This run uses the ASAP7 PDK with modified .lib files. The gates' delay, capacitance and power values were changed, so the results differ from those of the original ASAP7. The other PDK files (.lef, .gds, wire RC) are unchanged.

File: config.mk
export PLATFORM = asap7
export DESIGN_NAME = bringup_sequencer
export DESIGN_NICKNAME = d
export VERILOG_FILES = /design/src/rtl/bringup_pkg.sv /design/src/rtl/bringup_delay_timer.sv /design/src/rtl/bringup_sequencer.sv
export SDC_FILE = /design/constraint.sdc
export NUM_CORES = 1
export LEC_CHECK = 0
export BUFFER_PORTS_ARGS = -buffer_cell BUFx2_ASAP7_75t_R
export CAP_MARGIN = 25
export CORE_AREA = 1 1 16.1 16.3
export CORNER = TC
export CTS_CLUSTER_DIAMETER = 50
export DETAILED_ROUTE_END_ITERATION = 8
export DIE_AREA = 0 0 17.1 17.3
export GPL_TIMING_DRIVEN = 0
export HOLD_SLACK_MARGIN = 3.0
export SYNTH_ARGS = -nofsm -noshare
export SYNTH_HDL_FRONTEND = slang
export SYNTH_HIERARCHICAL = 1
export SYNTH_MINIMUM_KEEP_SIZE = 0
export SYNTH_SLANG_ARGS = --single-unit
export TC_NLDM_LIB_FILES = /design/modified/asap7sc7p5t_AO_RVT_TT_nldm_211120.lib /design/modified/asap7sc7p5t_INVBUF_RVT_TT_nldm_220122.lib /design/modified/asap7sc7p5t_OA_RVT_TT_nldm_211120.lib /design/modified/asap7sc7p5t_SIMPLE_RVT_TT_nldm_211120.lib /design/modified/asap7sc7p5t_SEQ_RVT_TT_nldm_220123.lib
File: constraint.sdc
# times in ps, capacitances in fF
create_clock -name core_clock -period 560 [get_ports core_clock]
set_input_delay 28 -clock core_clock [delete_from_list [all_inputs] [get_ports core_clock]]
set_output_delay 28 -clock core_clock [all_outputs]
set_load 1 [all_outputs]
File: src/rtl/bringup_pkg.sv
// Shared state encodings, fail codes and helpers for the bring-up sequencer.
package bringup_pkg;

   typedef logic [2:0] state_t;

   localparam state_t StIdle     = 3'd0;
   localparam state_t StAdcRst   = 3'd1;
   localparam state_t StWaitLock = 3'd2;
   localparam state_t StDspRst   = 3'd3;
   localparam state_t StCoreRst  = 3'd4;
   localparam state_t StRun      = 3'd5;
   localparam state_t StPass     = 3'd6;
   localparam state_t StFail     = 3'd7;

   localparam logic [1:0] FAIL_NONE    = 2'd0;
   localparam logic [1:0] FAIL_LOCK    = 2'd1;
   localparam logic [1:0] FAIL_TIMEOUT = 2'd2;
   localparam logic [1:0] FAIL_ABORT   = 2'd3;

   typedef struct packed {
      logic adc;
      logic dsp;
      logic core;
      logic uart;
   } rst_vec_t;

   // Domain resets implied by a state; release order adc < dsp < core = uart.
   function automatic rst_vec_t rst_for_state(input state_t s);
      rst_vec_t r;
      r = '1;
      case (s)
         StWaitLock:     r = '{adc: 1'b0, dsp: 1'b1, core: 1'b1, uart: 1'b1};
         StDspRst:       r = '{adc: 1'b0, dsp: 1'b1, core: 1'b1, uart: 1'b1};
         StCoreRst:      r = '{adc: 1'b0, dsp: 1'b0, core: 1'b1, uart: 1'b1};
         StRun, StPass:  r = '0;
         default:        r = '1;
      endcase
      return r;
   endfunction

   function automatic int unsigned max4(input int unsigned a, input int unsigned b,
                                        input int unsigned c, input int unsigned d);
      int unsigned m;
      m = a;
      if (b > m) m = b;
      if (c > m) m = c;
      if (d > m) m = d;
      return m;
   endfunction

endpackage

File: src/rtl/bringup_delay_timer.sv
// Loadable down-counter; expired_o pulses for one cycle when a loaded count of V
// has spent V cycles, so a state entered with a load lasts exactly V cycles.
module bringup_delay_timer #(
   parameter int unsigned W = 8
) (
   input  logic         core_clock,
   input  logic         reset,
   input  logic         load_i,
   input  logic [W-1:0] value_i,
   output logic         expired_o
);

   logic [W-1:0] cnt_q, cnt_d;

   always_comb begin
      cnt_d = cnt_q;
      if (load_i) begin
         cnt_d = value_i;
      end else if (cnt_q != '0) begin
         cnt_d = cnt_q - W'(1);
      end
   end

   always_ff @(posedge core_clock) begin
      if (!reset) begin
         cnt_q <= '0;
      end else begin
         cnt_q <= cnt_d;
      end
   end

   assign expired_o = (cnt_q == W'(1));

endmodule

File: src/rtl/bringup_sequencer.sv
// Ordered domain reset release (ADC, DSP, core/UART) followed by a supervised run
// with success, cycle-budget and abort handling; all outputs registered.
module bringup_sequencer
   import bringup_pkg::*;
#(
   parameter int unsigned ADC_DLY  = 32,
   parameter int unsigned LOCK_TMO = 256,
   parameter int unsigned DSP_DLY  = 16,
   parameter int unsigned CORE_DLY = 64,
   parameter int unsigned CNT_W    = 32
) (
   input  logic             core_clock,
   input  logic             reset,
   input  logic             start,
   input  logic             abort,
   input  logic [CNT_W-1:0] max_cycles,
   input  logic             adc_lock,
   input  logic             success,
   output logic             adc_reset_out,
   output logic             dsp_reset_out,
   output logic             core_reset_out,
   output logic             uart_reset_out,
   output logic             busy,
   output logic             done,
   output logic             fail,
   output logic [1:0]       fail_code,
   output logic [CNT_W-1:0] cycle_count
);

   // Core/UART hold is one cycle longer than the nominal delay.
   localparam int unsigned TmrMax = max4(ADC_DLY, LOCK_TMO, DSP_DLY, CORE_DLY + 1);
   localparam int unsigned TmrW   = $clog2(TmrMax) + 1;

   localparam logic [TmrW-1:0] AdcLoad  = TmrW'(ADC_DLY);
   localparam logic [TmrW-1:0] LockLoad = TmrW'(LOCK_TMO);
   localparam logic [TmrW-1:0] DspLoad  = TmrW'(DSP_DLY);
   localparam logic [TmrW-1:0] CoreLoad = TmrW'(CORE_DLY + 1);

   state_t           state_q, state_d;
   logic [CNT_W-1:0] budget_q, budget_d;
   logic [CNT_W-1:0] count_q, count_d;
   logic [1:0]       code_q, code_d;
   rst_vec_t         rst_q, rst_d;
   logic             busy_q, busy_d;
   logic             done_q, done_d;
   logic             fail_q, fail_d;

   logic            tmr_load;
   logic [TmrW-1:0] tmr_value;
   logic            tmr_expired;

   bringup_delay_timer #(
      .W(TmrW)
   ) u_timer (
      .core_clock(core_clock),
      .reset     (reset),
      .load_i    (tmr_load),
      .value_i   (tmr_value),
      .expired_o (tmr_expired)
   );

   always_comb begin
      state_d   = state_q;
      budget_d  = budget_q;
      count_d   = count_q;
      code_d    = code_q;
      tmr_load  = 1'b0;
      tmr_value = '0;

      case (state_q)
         StIdle, StPass, StFail: begin
            if (start) begin
               state_d   = StAdcRst;
               budget_d  = max_cycles;
               count_d   = '0;
               code_d    = FAIL_NONE;
               tmr_load  = 1'b1;
               tmr_value = AdcLoad;
            end
         end
         StAdcRst: begin
            if (abort) begin
               state_d = StFail;
               code_d  = FAIL_ABORT;
            end else if (tmr_expired) begin
               state_d   = StWaitLock;
               tmr_load  = 1'b1;
               tmr_value = LockLoad;
            end
         end
         StWaitLock: begin
            if (abort) begin
               state_d = StFail;
               code_d  = FAIL_ABORT;
            end else if (adc_lock) begin
               state_d   = StDspRst;
               tmr_load  = 1'b1;
               tmr_value = DspLoad;
            end else if (tmr_expired) begin
               state_d = StFail;
               code_d  = FAIL_LOCK;
            end
         end
         StDspRst: begin
            if (abort) begin
               state_d = StFail;
               code_d  = FAIL_ABORT;
            end else if (tmr_expired) begin
               state_d   = StCoreRst;
               tmr_load  = 1'b1;
               tmr_value = CoreLoad;
            end
         end
         StCoreRst: begin
            if (abort) begin
               state_d = StFail;
               code_d  = FAIL_ABORT;
            end else if (tmr_expired) begin
               state_d = StRun;
            end
         end
         StRun: begin
            if (count_q != '1) begin
               count_d = count_q + CNT_W'(1);
            end
            if (abort) begin
               state_d = StFail;
               code_d  = FAIL_ABORT;
            end else if (success) begin
               state_d = StPass;
            end else if ((budget_q != '0) && (count_q == budget_q - CNT_W'(1))) begin
               state_d = StFail;
               code_d  = FAIL_TIMEOUT;
            end
         end
         default: state_d = StIdle;
      endcase
   end

   // Status is decoded from the next state so every output is a flop.
   always_comb begin
      rst_d  = rst_for_state(state_d);
      busy_d = (state_d != StIdle) && (state_d != StPass) && (state_d != StFail);
      done_d = (state_d == StPass) || (state_d == StFail);
      fail_d = (state_d == StFail);
   end

   always_ff @(posedge core_clock) begin
      if (!reset) begin
         state_q  <= StIdle;
         budget_q <= '0;
         count_q  <= '0;
         code_q   <= FAIL_NONE;
         rst_q    <= '1;
         busy_q   <= 1'b0;
         done_q   <= 1'b0;
         fail_q   <= 1'b0;
      end else begin
         state_q  <= state_d;
         budget_q <= budget_d;
         count_q  <= count_d;
         code_q   <= code_d;
         rst_q    <= rst_d;
         busy_q   <= busy_d;
         done_q   <= done_d;
         fail_q   <= fail_d;
      end
   end

   assign adc_reset_out  = rst_q.adc;
   assign dsp_reset_out  = rst_q.dsp;
   assign core_reset_out = rst_q.core;
   assign uart_reset_out = rst_q.uart;
   assign busy           = busy_q;
   assign done           = done_q;
   assign fail           = fail_q;
   assign fail_code      = code_q;
   assign cycle_count    = count_q;

endmodule

File: asap7_excerpts/config.mk
# From asap7/config.mk (excerpt)
# A value set with ?= is a default, which the design's own settings replace.
export DONT_USE_CELLS          = *x1p*_ASAP7* *xp*_ASAP7*
export DONT_USE_CELLS          += SDF* ICG*
export IO_PLACER_H             ?= M4
export IO_PLACER_V             ?= M5
export MIN_ROUTING_LAYER       ?= M2
export MIN_CLK_ROUTING_LAYER   ?= M4
export MAX_ROUTING_LAYER       ?= M7
File: asap7_excerpts/tech.lef
# From asap7/lef/asap7_tech_1x_201209.lef (excerpt)
LAYER M2
  TYPE ROUTING ;
  DIRECTION HORIZONTAL ;
  WIDTH 0.018 ;
  PITCH 0.045 0.036 ;
END M2
LAYER M3
  TYPE ROUTING ;
  DIRECTION VERTICAL ;
  PITCH 0.036 ;
  WIDTH 0.018 ;
END M3
LAYER M4
  TYPE ROUTING ;
  DIRECTION HORIZONTAL ;
  PITCH 0.048 ;
  WIDTH 0.024 ;
END M4
LAYER M5
  TYPE ROUTING ;
  DIRECTION VERTICAL ;
  PITCH 0.048 ;
  WIDTH 0.024 ;
END M5
LAYER M6
  TYPE ROUTING ;
  DIRECTION HORIZONTAL ;
  PITCH 0.064 ;
  WIDTH 0.032 ;
END M6
LAYER M7
  TYPE ROUTING ;
  DIRECTION VERTICAL ;
  PITCH 0.064 ;
  WIDTH 0.032 ;
  TYPE ROUTING ;
  DIRECTION VERTICAL ;
END M7
# From asap7/lef/asap7sc7p5t_28_R_1x_220121a.lef (excerpt)
SITE asap7sc7p5t
  CLASS CORE ;
  SIZE 0.054 BY 0.270 ;
END asap7sc7p5t
File: asap7_excerpts/setRC.tcl
# From asap7/setRC.tcl (excerpt)
# Resistance in kohm and capacitance in fF, per um of wire. Final timing uses extracted values instead.
set_layer_rc -layer M2 -resistance 4.62311E-02 -capacitance 1.84542E-01
set_layer_rc -layer M3 -resistance 3.63251E-02 -capacitance 1.53955E-01
set_layer_rc -layer M4 -resistance 2.03083E-02 -capacitance 1.89434E-01
set_layer_rc -layer M5 -resistance 1.93005E-02 -capacitance 1.71593E-01
set_layer_rc -layer M6 -resistance 1.18619E-02 -capacitance 1.76146E-01
set_layer_rc -layer M7 -resistance 1.25311E-02 -capacitance 1.47030E-01
set_wire_rc -signal -resistance 3.23151E-02 -capacitance 1.73323E-01
set_wire_rc -clock -resistance 5.13971E-02 -capacitance 1.44549E-01
File: asap7_excerpts/modified/cells.lib
/* modified .lib (not the original values) */
/* Excerpt of the modified library that the flow read. It holds, for a selection of cell families,
   the type with the most total area after synthesis of run 1. It also covers part of the worst
   setup path after synthesis of run 1. Some of that path's arcs have their delay table, with only
   the index points near the path's slews and loads. Of an arc's conditions, only those that set its
   delay on the path are kept. The other tables are samples, cut to their first index points. All
   files have the units and conditions of the first. Everything else is left out. */
/* /design/modified/asap7sc7p5t_AO_RVT_TT_nldm_211120.lib (modified) */
library (asap7sc7p5t_AO_RVT_TT_nldm_211120) {
  delay_model : table_lookup;
  capacitive_load_unit (1,ff);
  leakage_power_unit : "1pW";
  time_unit : "1ps";
  voltage_unit : "1V";
  nom_voltage : 0.7;
  lu_table_template (delay_template_7x7_x1) {
    variable_1 : input_net_transition;
    variable_2 : total_output_net_capacitance;
  }
  cell (AO21x1_ASAP7_75t_R) {
    area : 0.08748;
    leakage_power () {
      value : 87.3598;
    }
    pin (Y) {
      direction : output;
      function : "(A1 * A2) + (B)";
      timing () {
        related_pin : "A2";
        timing_sense : positive_unate;
        timing_type : combinational;
        cell_rise (delay_template_7x7_x1) {
          index_1 ("20, 40");
          index_2 ("0.72, 1.44");
          values ( \
            "20.7986, 24.0156", \
            "24.7294, 28.0312" \
          );
        }
      }
    }
    pin (A1) {
      direction : input;
      capacitance : 0.522663;
    }
    pin (A2) {
      direction : input;
      capacitance : 0.535819;
    }
    pin (B) {
      direction : input;
      capacitance : 0.536493;
    }
  }
}
/* /design/modified/asap7sc7p5t_INVBUF_RVT_TT_nldm_220122.lib (modified) */
library (asap7sc7p5t_INVBUF_RVT_TT_nldm_211120) {
  lu_table_template (delay_template_7x7_x1) {
    variable_1 : input_net_transition;
    variable_2 : total_output_net_capacitance;
  }
  cell (BUFx2_ASAP7_75t_R) {
    area : 0.0729;
    leakage_power () {
      value : 98.2267;
    }
    pin (Y) {
      direction : output;
      function : "A";
    }
    pin (A) {
      direction : input;
      capacitance : 0.512908;
    }
  }
  cell (BUFx6f_ASAP7_75t_R) {
    area : 0.1458;
    pin (Y) {
      direction : output;
      function : "A";
      timing () {
        related_pin : "A";
        timing_sense : positive_unate;
        timing_type : combinational;
        cell_rise (delay_template_7x7_x1) {
          index_1 ("5, 10, 20");
          index_2 ("5.76, 11.52");
          values ( \
            "20.5325, 25.6355", \
            "22.6037, 27.714", \
            "26.5586, 31.6477" \
          );
        }
      }
    }
    pin (A) {
      direction : input;
      capacitance : 1.15476;
    }
  }
  cell (INVx1_ASAP7_75t_R) {
    area : 0.04374;
    leakage_power () {
      value : 19.9519;
    }
    pin (Y) {
      direction : output;
      function : "!A";
      timing () {
        related_pin : "A";
        timing_sense : negative_unate;
        timing_type : combinational;
        cell_rise (delay_template_7x7_x1) {
          index_1 ("5, 10");
          index_2 ("0.72, 1.44, 2.88");
          values ( \
            "8.01229, 11.4158, 18.0676", \
            "10.0913, 13.4744, 20.083" \
          );
        }
      }
    }
    pin (A) {
      direction : input;
      capacitance : 0.68812;
    }
  }
}
/* /design/modified/asap7sc7p5t_OA_RVT_TT_nldm_211120.lib (modified) */
library (asap7sc7p5t_OA_RVT_TT_nldm_211120) {
  lu_table_template (delay_template_7x7_x1) {
    variable_1 : input_net_transition;
    variable_2 : total_output_net_capacitance;
  }
  cell (OA211x2_ASAP7_75t_R) {
    area : 0.11664;
    leakage_power () {
      value : 102.99;
    }
    pin (Y) {
      direction : output;
      function : "(A1 * B * C) + (A2 * B * C)";
    }
    pin (A1) {
      direction : input;
      capacitance : 0.610115;
    }
    pin (A2) {
      direction : input;
      capacitance : 0.646135;
    }
    pin (B) {
      direction : input;
      capacitance : 0.492265;
    }
    pin (C) {
      direction : input;
      capacitance : 0.505567;
    }
  }
  cell (OAI21x1_ASAP7_75t_R) {
    area : 0.11664;
    pin (Y) {
      direction : output;
      function : "(!A1 * !A2) + (!B)";
      timing () {
        related_pin : "A1";
        timing_sense : negative_unate;
        timing_type : combinational;
        cell_rise (delay_template_7x7_x1) {
          index_1 ("20, 40, 80");
          index_2 ("1.44, 2.88");
          values ( \
            "20.5462, 27.0571", \
            "26.778, 34.5329", \
            "35.2211, 45.5492" \
          );
        }
      }
    }
    pin (A1) {
      direction : input;
      capacitance : 1.3905;
    }
    pin (A2) {
      direction : input;
      capacitance : 1.19062;
    }
    pin (B) {
      direction : input;
      capacitance : 1.56336;
    }
  }
}
/* /design/modified/asap7sc7p5t_SIMPLE_RVT_TT_nldm_211120.lib (modified) */
library (asap7sc7p5t_SIMPLE_RVT_TT_nldm_211120) {
  lu_table_template (delay_template_7x7_x1) {
    variable_1 : input_net_transition;
    variable_2 : total_output_net_capacitance;
  }
  power_lut_template (power_template_7x7_x1) {
    variable_1 : input_transition_time;
    variable_2 : total_output_net_capacitance;
  }
  cell (AND2x4_ASAP7_75t_R) {
    area : 0.1458;
    pin (Y) {
      direction : output;
      function : "(A * B)";
      timing () {
        related_pin : "B";
        timing_sense : positive_unate;
        timing_type : combinational;
        cell_rise (delay_template_7x7_x1) {
          index_1 ("10, 20");
          index_2 ("2.88, 5.76");
          values ( \
            "28.2505, 33.2627", \
            "32.7279, 37.7275" \
          );
        }
      }
    }
    pin (A) {
      direction : input;
      capacitance : 1.32967;
    }
    pin (B) {
      direction : input;
      capacitance : 1.28234;
    }
  }
  cell (AND4x1_ASAP7_75t_R) {
    area : 0.10206;
    leakage_power () {
      value : 37.7724;
    }
    pin (Y) {
      direction : output;
      function : "(A * B * C * D)";
    }
    pin (A) {
      direction : input;
      capacitance : 0.773006;
    }
    pin (B) {
      direction : input;
      capacitance : 0.718277;
    }
    pin (C) {
      direction : input;
      capacitance : 0.714095;
    }
    pin (D) {
      direction : input;
      capacitance : 0.738113;
    }
  }
  cell (NAND2x1_ASAP7_75t_R) {
    area : 0.08748;
    leakage_power () {
      value : 57.4784;
    }
    pin (Y) {
      direction : output;
      function : "(!A) + (!B)";
      timing () {
        related_pin : "A";
        timing_sense : negative_unate;
        timing_type : combinational;
        cell_rise (delay_template_7x7_x1) {
          index_1 ("5, 10, 20");
          index_2 ("0.72, 1.44");
          values ( \
            "11.4148, 14.6754", \
            "13.3018, 16.6694", \
            "17.3258, 20.63" \
          );
        }
      }
      internal_power () {
        related_pin : "B";
        rise_power (power_template_7x7_x1) {
          index_1 ("5, 10, 20");
          index_2 ("0.72, 1.44");
          values ( \
            "0.217162, 0.225801", \
            "0.208619, 0.215387", \
            "0.200168, 0.205317" \
          );
        }
      }
    }
    pin (A) {
      direction : input;
      capacitance : 1.15851;
    }
    pin (B) {
      direction : input;
      capacitance : 1.15869;
    }
  }
  cell (NOR3x1_ASAP7_75t_R) {
    area : 0.16038;
    leakage_power () {
      value : 35.6007;
    }
    pin (Y) {
      direction : output;
      function : "(!A * !B * !C)";
      timing () {
        related_pin : "A";
        timing_sense : negative_unate;
        timing_type : combinational;
        cell_rise (delay_template_7x7_x1) {
          index_1 ("5, 10");
          index_2 ("0.72, 1.44");
          values ( \
            "13.9283, 18.4697", \
            "15.9754, 20.6427" \
          );
        }
      }
    }
    pin (A) {
      direction : input;
      capacitance : 1.84218;
    }
    pin (B) {
      direction : input;
      capacitance : 1.78949;
    }
    pin (C) {
      direction : input;
      capacitance : 1.72928;
    }
  }
  cell (OR3x1_ASAP7_75t_R) {
    area : 0.08748;
    leakage_power () {
      value : 55.3204;
    }
    pin (Y) {
      direction : output;
      function : "(A) + (B) + (C)";
    }
    pin (A) {
      direction : input;
      capacitance : 0.739386;
    }
    pin (B) {
      direction : input;
      capacitance : 0.691328;
    }
    pin (C) {
      direction : input;
      capacitance : 0.691685;
    }
  }
  cell (OR3x2_ASAP7_75t_R) {
    area : 0.10206;
    pin (Y) {
      direction : output;
      function : "(A) + (B) + (C)";
      timing () {
        related_pin : "C";
        timing_sense : positive_unate;
        timing_type : combinational;
        cell_rise (delay_template_7x7_x1) {
          index_1 ("40, 80, 160");
          index_2 ("1.44, 2.88, 5.76");
          values ( \
            "47.4082, 53.2187, 63.856", \
            "60.2064, 66.1492, 76.9065", \
            "76.8789, 83.27, 94.1042" \
          );
        }
      }
    }
    pin (A) {
      direction : input;
      capacitance : 0.739325;
    }
    pin (B) {
      direction : input;
      capacitance : 0.68889;
    }
    pin (C) {
      direction : input;
      capacitance : 0.725588;
    }
  }
  cell (TIELOx1_ASAP7_75t_R) {
    area : 0.04374;
    leakage_power () {
      value : 0.844351;
    }
    pin (L) {
      direction : output;
      function : "0";
    }
  }
  cell (XNOR2x2_ASAP7_75t_R) {
    area : 0.16038;
    leakage_power () {
      value : 149.018;
    }
    pin (Y) {
      direction : output;
      function : "(A * B) + (!A * !B)";
      timing () {
        related_pin : "B";
        timing_sense : positive_unate;
        timing_type : combinational;
        when : "A";
        cell_rise (delay_template_7x7_x1) {
          index_1 ("10, 20, 40");
          index_2 ("1.44, 2.88");
          values ( \
            "23.381, 27.0766", \
            "26.6228, 30.2982", \
            "32.3584, 36.0847" \
          );
        }
      }
      internal_power () {
        related_pin : "B";
        when : "!A";
        rise_power (power_template_7x7_x1) {
          index_1 ("5, 10, 20");
          index_2 ("1.44, 2.88, 5.76");
          values ( \
            "0.940207, 0.955256, 0.970044", \
            "0.932605, 0.94703, 0.961277", \
            "0.921412, 0.935837, 0.950893" \
          );
        }
      }
    }
    pin (A) {
      direction : input;
      capacitance : 1.18664;
    }
    pin (B) {
      direction : input;
      capacitance : 1.14722;
    }
  }
}
/* /design/modified/asap7sc7p5t_SEQ_RVT_TT_nldm_220123.lib (modified) */
library (asap7sc7p5t_SEQ_RVT_TT_nldm_220123) {
  lu_table_template (delay_template_7x7) {
    variable_1 : input_net_transition;
    variable_2 : total_output_net_capacitance;
  }
  power_lut_template (passive_power_template_7x1) {
    variable_1 : input_transition_time;
  }
  cell (DFFHQNx1_ASAP7_75t_R) {
    area : 0.2916;
    leakage_power () {
      value : 98.7869;
    }
    pin (QN) {
      direction : output;
      function : "IQN";
      timing () {
        related_pin : "CLK";
        timing_sense : non_unate;
        timing_type : rising_edge;
        cell_fall (delay_template_7x7) {
          index_1 ("5, 10");
          index_2 ("2.88, 5.76, 11.52");
          values ( \
            "77.2178, 93.4963, 120.524", \
            "79.4949, 95.7738, 122.795" \
          );
        }
      }
    }
    pin (CLK) {
      direction : input;
      capacitance : 0.645641;
      internal_power () {
        when : "(!D * !QN)";
        fall_power (passive_power_template_7x1) {
          index_1 ("5, 10, 20");
          values ( \
            "0.648436, 0.644558, 0.637892" \
          );
        }
      }
    }
    pin (D) {
      direction : input;
      capacitance : 0.759998;
    }
    ff (IQN,IQNN) {
      clocked_on : "CLK";
      next_state : "!D";
    }
  }
}
Results with the modified .lib:
# The excerpt's cells in the synthesized netlist of run 1
[synth_cells_by_type]
columns = ["lib_cell", "n", "area_um2"]
rows = [
  ["DFFHQNx1", 84, 24.494],
  ["XNOR2x2", 41, 6.576],
  ["NAND2x1", 55, 4.811],
  ["OA211x2", 38, 4.432],
  ["AND4x1", 35, 3.572],
  ["BUFx2", 44, 3.208],
  ["INVx1", 60, 2.624],
  ["AO21x1", 21, 1.837],
  ["OR3x1", 21, 1.837],
  ["OAI21x1", 11, 1.283],
  ["NOR3x1", 5, 0.802],
  ["BUFx6f", 4, 0.583],
  ["AND2x4", 3, 0.437],
  ["OR3x2", 4, 0.408],
  ["TIELOx1", 1, 0.044],
  ["types not in the excerpt (24)", 189, 20.951],
  ["all cells", 616, 77.901],
]

# Cell delays on the worst setup path before layout of run 1
# Ideal clock, no wire load.
[synth_launch]
kind = "register to register"
launch_clock_arrival_ps = 0.0
[synth_path_arcs]
columns = ["lib_cell", "pins", "edges", "input_slew_ps", "fanout", "output_load_fF", "cell_delay_ps", "out_arrival_ps"]
rows = [
  ["DFFHQNx1", "CLK to QN", "rise to fall", 0.0, 5, 4.10, 81.8, 81.8],
  ["OR5x1", "D to Y", "fall to fall", 55.9, 3, 1.96, 107.0, 188.8],
  ["OR5x1", "E to Y", "fall to fall", 44.9, 1, 0.71, 91.8, 280.6],
  ["OR4x1", "D to Y", "fall to fall", 28.9, 2, 2.77, 90.2, 370.8],
  ["OAI21x1", "A1 to Y", "fall to rise", 50.3, 3, 1.76, 30.8, 401.6],
  ["AO21x1", "A2 to Y", "rise to rise", 36.5, 1, 1.15, 26.0, 427.6],
  ["BUFx6f", "A to Y", "rise to rise", 15.0, 8, 6.46, 25.2, 452.8],
  ["OR4x2", "D to Y", "rise to rise", 16.6, 6, 5.12, 50.8, 503.7],
  ["OR3x2", "C to Y", "rise to rise", 46.6, 2, 1.87, 51.2, 554.9],
  ["XNOR2x2", "B to Y", "rise to rise", 22.8, 1, 1.28, 27.0, 581.9],
  ["AND2x4", "B to Y", "rise to rise", 12.0, 1, 0.76, 25.5, 607.4],
]
[synth_capture]
arrival_ps = 607.4
required_time_ps = 533.5
setup_slack_ps = -73.9

Results with the modified .lib:
==> flow_summary.toml, run 1 <==
[outcome]
status = "complete, but fails checks"
violations = "negative setup slack"

[flow_run]
drv_cap = 0

[synthesis]
ys_seq_area_share_pct = 31.4
yosysUniqueCellTypes = 39
ys_ff_latch = 84
postSynthAreaPerCell_sq_um = 0.126
syn_inst = 616
syn_area_sq_um = 77.9
async_reset_ff_share_pct = 0
yosysWarnings = 33
synth_ff_type = "DFFHQNx1"

[power_and_ir_drop]
power_frac_seq_pct = 26.0
switching_share_pct = 33.5
clkPwrFrac_pct = 11.3
power.internal_uw = 766
power.switching_uw = 385
pwr_density_cell_mw_per_mm2 = 11300
power_mw = 1.15
vdd_drop_max_v = 0.00338
combPwrFrac_pct = 62.6
p_leak_nw = 60.8

[worst_setup_path]
cpMostUsedCell = "OR5x1"
setup.worst_path.end_class = "flip-flop"
worstPathMaxFanout = 6
crit_buf_inv = 2
crit_family = "simple AND/OR/NAND/NOR gates"
crit_arrival_ps = 674
max_stage_delay_ps = 95
critical_path.cell_chain = "BUFx3 -> OR5x1 -> OR5x1 -> OR4x1 -> OAI21x1 -> AO21x1 -> BUFx6f -> OR4x2 -> OR3x2 -> XNOR2x2 -> AND2x4"
reg2reg_depth = 11
critPathSlowestCell = "OR5x1"
path_class = "reg -> reg"
cp.depth = 11
start_kind = "flip-flop"
critical_path_required_ps = 630

[detailed_routing]
vias = 6099
drc = 0
wire_per_inst_microns = 1.85
wl_microns = 1770
drt_iter0_drc = 107
drtAntennaViolNets = 0
first_pass_iters = 4
drt-vias-per-instance = 6.37

[hold_path]
hp-class = "in -> reg"
hold_depth = 4

[floorplan]
ios = 79
start_util_pct = 34.2
die-area_sq_um = 296
die_x_microns = 17.1
die_y_microns = 17.3
core-area_sq_um = 228
rows = 56

[placed_design]
place_inst = 808
hpwlAfterDp_microns = 1270
gp_congestion = 0.546
io_buffers = 77

[cells_and_area]
antenna_cells = 0
final_cell_mix = "178 x BUFx2, 83 x DFFHQNx1, 69 x BUFx3, 60 x INVx1, 54 x NAND2x1"
stdcell_count = 958
utilization_pct = 44.7
area_growth_pct = 30.8
nets = 879
nFillCells = 1214
final_common_cell = "BUFx2"
drive_gt1_share_pct = 56.1

[clock_network]
cts.sinks = 84
cts-buffers-inserted = 9
h-tree-depth = 3
cts_tree = "built"
cts-root-buf = "BUFx4"
cts_buffer_depth = 2
clk-insertion-delay-late_ps = 85
clkSlewWorstSetupHoldPaths_ps = 40

[sta]
slew_viol_final = 0
fin_crit_ps = 604
fin_ws_ps = -44.3
finalSetupViolCount = 34
tightest_slew_ps = 83.0
hold_viol_final = 0
rsz0062_at_grt = "true"
finalClockSkew_ps = 7.94
slew_headroom_pct = 74.1
fmax_ghz = 1.65
period_share_pct = 108

[grt]
m3_usage_pct = 14.9
grt_pass1_wl_microns = 2770
use_m2_pct = 16.7
grt-busiest-layer = "M2"
grt_pass1_vias = 5721
grt_use_m4_pct = 2.03
overflow = 0
grt_max_degree = 15
track_usage_pct = 7.29
-- synth_stat cells, types with 13 or more instances --
master	n	area [sq um]
AO21x1	21	1.84
BUFx2	44	3.21
OA211x2	38	4.43
NAND2x1	55	4.81
DFFHQNx1	84	24.5
XNOR2x2	41	6.58
AND2x2	35	3.06
OR2x2	13	1.14
OA21x2	14	1.43
AND4x1	35	3.57
OR3x1	21	1.84
INVx1	60	2.62
AND3x1	37	3.24
XOR2x2	24	3.85
-- sequential cells by signal, indices dropped and copies added, names as in the netlist --
name / cells
fail_code: 2
cycle_count: 32
done: 1
core_reset_out: 1
dsp_reset_out: 1
budget_q: 32
adc_reset_out: 1
u_timer/cnt_q: 9
fail: 1
busy: 1
state_q: 3
-- power by group through the flow --
| stage | Clock (mW) | Sequential (mW) | Combinational (mW) |
|---|---|---|---|
| 2_1_floorplan | 0 | 0.305 | 0.598 |
| 3_3_place_gp | 0 | 0.310 | 0.653 |
| 3_5_place_dp | 0 | 0.310 | 0.653 |
| 4_1_cts | 0.132 | 0.300 | 0.716 |
| 5_1_grt | 0.137 | 0.302 | 0.745 |
| 6_report | 0.130 | 0.300 | 0.721 |
-- final timing paths --
check	from	end	slack, ps
hold / removal	start	cycle_count[31]	10
setup reg to reg	cycle_count[19]	cycle_count[16]	-44
hold reg to reg	fail_code[0]	fail_code[0]	84
setup / recovery	cycle_count[19]	cycle_count[16]	-44
-- layout make-up --
type	instances	area (sq um)	area share, %
Multi-Input combinational cell	414	47.6	46.7
Sequential cell	84	24.5	24.0
Timing Repair Buffer	213	17.5	17.1
Buffer	55	4.69	4.61
Tap cell	112	3.27	3.20
Inverter	60	2.62	2.58
Clock buffer	10	1.04	1.02
Clock inverter	6	0.569	0.558
Tie cell	4	0.175	0.172
-- cell families after synthesis --
| logic type | share of synthesized area, % |
|---|---|
| other | 0.0561 |
| XOR/XNOR | 13.8 |
| buffers and inverters | 9.32 |
| AO/OA/AOI/OAI | 15.3 |
| AND/OR/NAND/NOR | 30.1 |
| flip-flops | 31.4 |
-- metal layers --
metal | part of all wire (%) | wire [microns] | vias up
M5 | 2.3 | 41 | 0
M2 | 42 | 741 | 3260
M7 | 0 | 0 | -
M1 | - | - | 2533
M6 | 0 | 0 | 0
M4 | 6.0 | 106 | 47
M3 | 50 | 884 | 259
-- metrics by stage --
step / instance area (sq um) / setup WS, ps / hold WS [ps] / setup TNS [ps]
floorplan: 78.4 / -54.9 / 32.2 / -790
global placement: 87.3 / -100 / 69.9 / -2156
detailed placement: 87.3 / -96.2 / 69.4 / -2006
CTS: 100 / -47.5 / 6.47 / -782
global route: 102 / -59.8 / 5.62 / -1406
finish: 102 / -44.3 / 10.0 / -847
-- worst register-to-register path: stages (launching register included) --
cell and delay [ps]:
DFFHQNx1 74, BUFx3 30, OR5x1 80, OR5x1 96
OR4x1 85, OAI21x1 28, AO21x1 24, BUFx6f 23
OR4x2 47, OR3x2 52, XNOR2x2 26, AND2x4 26
-- repair_timing --
action,4_1_cts,5_1_grt
resized for setup,34,9
hold buffers,67,0
hold endpoints to repair,38,0
endpoints found under the setup margin,38,39
pin swaps,54,34
setup buffers,52,19
(Power assumes the default switching activity.)
==> run 2, diff against run 1 <==
--- a/config.mk
+++ b/config.mk
@@ -7,13 +7,14 @@
 export LEC_CHECK = 0
 export BUFFER_PORTS_ARGS = -buffer_cell BUFx2_ASAP7_75t_R
 export CAP_MARGIN = 25
-export CORE_AREA = 1 1 16.1 16.3
+export CORE_AREA = 1 1 13.6 13.8
 export CORNER = TC
 export CTS_CLUSTER_DIAMETER = 50
 export DETAILED_ROUTE_END_ITERATION = 8
-export DIE_AREA = 0 0 17.1 17.3
+export DIE_AREA = 0 0 14.6 14.8
 export GPL_TIMING_DRIVEN = 0
 export HOLD_SLACK_MARGIN = 3.0
+export PLACE_DENSITY = 0.74
 export SYNTH_ARGS = -nofsm -noshare
 export SYNTH_HDL_FRONTEND = slang
 export SYNTH_HIERARCHICAL = 1
Results with the modified .lib:
==> run 2 against run 1 <==
Compared with the run above: the flow still finishes with violations (negative setup slack); power is 0.36% higher; first-iteration DRC count rose by 26%; final cell count shrank 2.4%; worst setup slack got worse by 2.8 ps; sequential share of layout area up 0.29 points; via count grew 3.2%; worst hold slack gained 0.88 ps.
==> flow_summary.toml, run 2 (synthesized netlist as in run 1, its figures left out) <==
[worst_setup_path]
path_class = "reg -> reg"
max_stage_delay_ps = 94
cpMostUsedCell = "OR3x1"
crit_family = "simple AND/OR/NAND/NOR gates"
crit_buf_inv = 1
reg2reg_depth = 9
critPathSlowestCell = "DFFHQNx1"
crit_arrival_ps = 674
critical_path.cell_chain = "OR3x1 -> OR4x1 -> OR3x1 -> AO21x1 -> BUFx6f -> OR3x2 -> OR3x1 -> XNOR2x2 -> AND2x2"
setup.worst_path.end_class = "flip-flop"
start_kind = "flip-flop"
critical_path_required_ps = 627
reg2reg_from = "cycle_count[8]"
timing.rr.end = "cycle_count[23]"
r2r_slack_ps = -47
worstPathMaxFanout = 5

[power_and_ir_drop]
switching_share_pct = 33.1
power_mw = 1.16
power.switching_uw = 383
power.internal_uw = 772
power_frac_seq_pct = 25.9
combPwrFrac_pct = 63.0
vdd_drop_max_v = 0.00321
pwr_density_cell_mw_per_mm2 = 11500
p_leak_nw = 59.2
clkPwrFrac_pct = 11.0

[sta]
period_share_pct = 108
rsz0062_at_grt = "true"
finalSetupViolCount = 35
fin_tns_setup_ps = -953
finalClockSkew_ps = 6.45
fin_ws_ps = -47.1
slew_viol_final = 0
slew_headroom_pct = 74.6
tightest_slew_ps = 81.3
hold_viol_final = 0
fin_crit_ps = 607
fin_hold_ws_ps = 10.9
fmax_ghz = 1.65

[hold_path]
hp-start = "start"
hold_depth = 4
hold_path_end = "cycle_count[31]"
hp-class = "in -> reg"

[grt]
grt_pass1_vias = 5934
grt_max_degree = 14
track_usage_pct = 9.70
overflow = 0
grt_pass1_wl_microns = 2710

[detailed_routing]
drt_iter0_drc = 135
wl_m4_microns = 139
drt-vias-per-instance = 6.73
vias = 6292
drc = 0
m3_wirelength_microns = 897
m2_length_microns = 630
wire_per_inst_microns = 1.84
wl_microns = 1720
first_pass_iters = 3
drtAntennaViolNets = 0

[placed_design]
dpl_cell_area_sq_um = 86.8
gp_congestion = 0.584
io_buffers = 77
hpwlAfterDp_microns = 1220

[floorplan]
die_x_microns = 14.6
start_util_pct = 49.0
core-area_sq_um = 159
die-area_sq_um = 216
die_y_microns = 14.8
rows = 47
ios = 79

[clock_network]
cts-buffers-inserted = 9
clk-insertion-delay-late_ps = 83
cts_buffer_depth = 2
h-tree-depth = 3
cts.sinks = 84
cts_tree = "built"
cts-root-buf = "BUFx4"
clkSlewWorstSetupHoldPaths_ps = 37

[cells_and_area]
final_common_cell = "BUFx2"
fin_area_sq_um = 101
nFillCells = 827
drive_gt1_share_pct = 56.1
antenna_cells = 0
nets = 874
utilization_pct = 63.4
area_growth_pct = 29.3
final_cell_mix = "178 x BUFx2, 83 x DFFHQNx1, 67 x BUFx3, 60 x INVx1, 54 x NAND2x1"

[outcome]
status = "complete, but fails checks"
violations = "negative setup slack"

[flow_run]
drv_cap = 0
-- run 2: through the flow --
step / instances / setup WS (ps)
2_1_floorplan: 619 / -54.9
3_3_place_gp: 790 / -102
3_5_place_dp: 790 / -105
4_1_cts: 913 / -74.4
5_1_grt: 935 / -60.1
6_report: 935 / -47.1
-- run 2: timing repair --
item / in CTS / in global routing
pin swaps: 39 / 39
endpoints found under the setup margin: 39 / 42
endpoints found under the hold margin: 37 / 0
hold buffers: 67 / 0
resized for setup: 26 / 12
setup buffers: 40 / 26
cloned: 0 / 0
-- run 2: cell type report --
type / instances / area (sq um) / share of cell area, %
Buffer: 54 / 4.61 / 4.57
Multi-Input combinational cell: 414 / 47.7 / 47.3
Clock inverter: 5 / 0.408 / 0.405
Tie cell: 4 / 0.175 / 0.174
Clock buffer: 11 / 1.15 / 1.14
Tap cell: 94 / 2.74 / 2.72
Sequential cell: 84 / 24.5 / 24.3
Inverter: 60 / 2.62 / 2.61
Timing Repair Buffer: 209 / 16.8 / 16.7
-- run 2: metal layers --
metal | GRT usage [%] | vias to the layer above | part of all wire (%)
M7 | 0 | - | 0
M6 | 0 | 0 | 0
M5 | 3.08 | 0 | 3.2
M4 | 2.53 | 56 | 8.1
M3 | 21.2 | 323 | 52
M2 | 20.1 | 3389 | 37
M1 | - | 2524 | -
-- run 2: worst register-to-register path, stage delays in order (launching register included) --
cell,delay (ps)
DFFHQNx1,94
OR3x1,84
OR4x1,92
OR3x1,65
AO21x1,27
BUFx6f,25
OR3x2,73
OR3x1,70
XNOR2x2,34
AND2x2,27
-- run 2: how the worst max path moves through the flow --
stage,startpoint,endpoint,slack [ps],depth (start not counted)
6_report,cycle_count[8],cycle_count[23],-47,9
5_1_grt,cycle_count[23],cycle_count[30],-60,10
4_1_cts,cycle_count[20],cycle_count[16],-74,11
3_5_place_dp,cycle_count[22],cycle_count[16],-105,10
3_3_place_gp,cycle_count[22],cycle_count[16],-102,10
2_1_floorplan,cycle_count[22],cycle_count[16],-55,10
-- run 2: power by group through the flow --
stage	clock (mW)	combinational, mW	sequential (mW)
final	0.127	0.728	0.300
after global routing	0.133	0.750	0.302
after CTS	0.128	0.716	0.300
after detailed placement	0	0.651	0.310
after global placement	0	0.646	0.309
after floorplan	0	0.598	0.305
==> run 3, diff against run 2 <==
--- a/config.mk
+++ b/config.mk
@@ -7,14 +7,16 @@
 export LEC_CHECK = 0
 export BUFFER_PORTS_ARGS = -buffer_cell BUFx2_ASAP7_75t_R
 export CAP_MARGIN = 25
-export CORE_AREA = 1 1 13.6 13.8
+export CELL_PAD_IN_SITES_DETAIL_PLACEMENT = 0
+export CELL_PAD_IN_SITES_GLOBAL_PLACEMENT = 1
+export CORE_AREA = 1 1 14.2 14.4
 export CORNER = TC
 export CTS_CLUSTER_DIAMETER = 50
 export DETAILED_ROUTE_END_ITERATION = 8
-export DIE_AREA = 0 0 14.6 14.8
+export DIE_AREA = 0 0 15.2 15.4
 export GPL_TIMING_DRIVEN = 0
 export HOLD_SLACK_MARGIN = 3.0
-export PLACE_DENSITY = 0.74
+export PLACE_DENSITY_LB_ADDON = 0.1
 export SYNTH_ARGS = -nofsm -noshare
 export SYNTH_HDL_FRONTEND = slang
 export SYNTH_HIERARCHICAL = 1
==> constraint.sdc (replaced) <==
# times in ps, capacitances in fF
create_clock -name core_clock -period 620 [get_ports core_clock]
set_input_delay 31 -clock core_clock [delete_from_list [all_inputs] [get_ports core_clock]]
set_output_delay 31 -clock core_clock [all_outputs]
set_load 0.5 [all_outputs]
Results with the modified .lib:
==> run 3 against run 2 <==
Compared with the run above: the run now ends clean; sequential power is 10% lower; highest routed layer unchanged; power is 12% lower; clock power is 17% lower; first-iteration DRC count is 1.5% lower; global-route usage is 0.73 points lower; via count is 2.5% lower; worst hold slack better by 5.8 ps; critical path type unchanged.
==> flow_summary.toml, run 3 (synthesized netlist as in run 1, its figures left out) <==
[clock_network]
h-tree-depth = 3
clk-insertion-delay-late_ps = 83
cts.sinks = 84
cts-root-buf = "BUFx4"
cts_tree = "built"
cts_buffer_depth = 2
clkSlewWorstSetupHoldPaths_ps = 37
cts-buffers-inserted = 9

[sta]
finalClockSkew_ps = 6.28
tightest_slew_ps = 84.7
rsz0062_at_grt = "true"
fmax_ghz = 1.63
slew_headroom_pct = 73.5
fin_crit_ps = 614
finalSetupViolCount = 0
slew_viol_final = 0
hold_viol_final = 0
period_share_pct = 99.1

[detailed_routing]
wire_per_inst_microns = 1.86
drc = 0
first_pass_iters = 4
drt_iter0_drc = 133
drt-vias-per-instance = 6.62
wl_microns = 1730
drtAntennaViolNets = 0
vias = 6133

[grt]
track_usage_pct = 8.97
grt_use_m4_pct = 2.71
grt_pass1_wl_microns = 2730
use_m2_pct = 20.0
grt_pass1_vias = 5761
grt_max_degree = 13
overflow = 0
grt-busiest-layer = "M2"
m3_usage_pct = 18.3

[floorplan]
ios = 79
start_util_pct = 44.9
die_y_microns = 15.4
die_x_microns = 15.2
core-area_sq_um = 174
rows = 49
die-area_sq_um = 234

[cells_and_area]
antenna_cells = 0
nets = 864
final_common_cell = "BUFx2"
nFillCells = 967
area_growth_pct = 26.3
multi_input_area_sq_um = 46.9
fin_area_sq_um = 98.4
seq_area_sq_um = 24.5
drive_gt1_share_pct = 55.2
final_cell_mix = "181 x BUFx2, 82 x DFFHQNx1, 64 x BUFx3, 60 x INVx1, 55 x NAND2x1"
utilization_pct = 56.7

[hold_path]
hp-start = "start"
hp-class = "in -> reg"

[placed_design]
dpl_cell_area_sq_um = 86.5
hpwlAfterDp_microns = 1270
io_buffers = 77
gp_congestion = 0.581

[power_and_ir_drop]
vdd_drop_max_v = 0.00241
p_leak_nw = 56.1
pwr_density_cell_mw_per_mm2 = 10300

[worst_setup_path]
crit_arrival_ps = 681
max_stage_delay_ps = 99
reg2reg_from = "cycle_count[19]"
setup.worst_path.end_class = "flip-flop"
critPathSlowestCell = "OR5x1"
cp-startpoint = "cycle_count[19]"
cpMostUsedCell = "OR5x1"
critical_path_required_ps = 687
worstPathMaxFanout = 8
path_class = "reg -> reg"
critical_path.cell_chain = "BUFx3 -> OR5x1 -> OR5x1 -> OR4x1 -> OAI21x1 -> AO21x1 -> BUFx6f -> OR4x2 -> OR3x2 -> XNOR2x2 -> AND2x4"
start_kind = "flip-flop"

[outcome]
status = "finished, final reports clean"

[flow_run]
drv_cap = 0
-- run 3: per-stage QoR --
step	setup TNS (ps)	hold WS, ps	power (mW)	worst slack, ps	cells
floorplan	0	35.2	0.810	0.888	619
global placement	-685	72.9	0.862	-49.6	794
detailed placement	-679	73.2	0.864	-50.7	794
CTS	0	14.7	0.993	0.172	901
global route	-42.9	11.9	1.04	-10.0	927
finish	0	16.7	1.01	5.76	927
-- run 3: per-layer routing --
layer | vias to the layer above | wire length (microns)
M1 | 2503 | -
M2 | 3309 | 714
M3 | 261 | 851
M4 | 60 | 106
M5 | 0 | 54
M6 | 0 | 0
M7 | - | 0
-- run 3: layout make-up --
class,instances,share of cell area (%)
multi-input cells,414,47.7
flip-flops and latches,84,24.9
repair buffers,198,15.5
plain buffers,55,4.73
well taps,98,2.91
inverters,60,2.67
clock buffers,10,1.05
clock inverters,4,0.282
tie cells,4,0.178
-- run 3: repair_timing --
action / 4_1_cts / 5_1_grt
setup buffers: 26 / 28
pin swaps: 17 / 24
endpoints found under the setup margin: 25 / 19
endpoints found under the hold margin: 36 / 0
hold buffers: 67 / 0
resized for setup: 16 / 9
-- run 3: critical path: cells and delay by family, from the launching register on --
family / cells / cell delay, ps
simple gates: 6 / 387
flops: 1 / 71
buf+inv: 2 / 58
compound gates: 2 / 53
xor+xnor: 1 / 26
-- run 3: report_power, final --
group / total [mW] / leakage, nW / switching, mW / internal [mW]
registers: 0.270 / 8.09 / 0.0278 / 0.243
logic: 0.637 / 47.0 / 0.240 / 0.397
clock network: 0.106 / 0.994 / 0.0672 / 0.0392
total: 1.01 / 56.1 / 0.335 / 0.679
-- run 3: final timing paths --
path | to | slack, ps | cells past startpoint
setup / recovery | cycle_count[16] | 6 | 11
hold / removal | cycle_count[31] | 17 | 4
setup reg to reg | cycle_count[16] | 6 | 11
hold reg to reg | fail_code[0] | 84 | 2
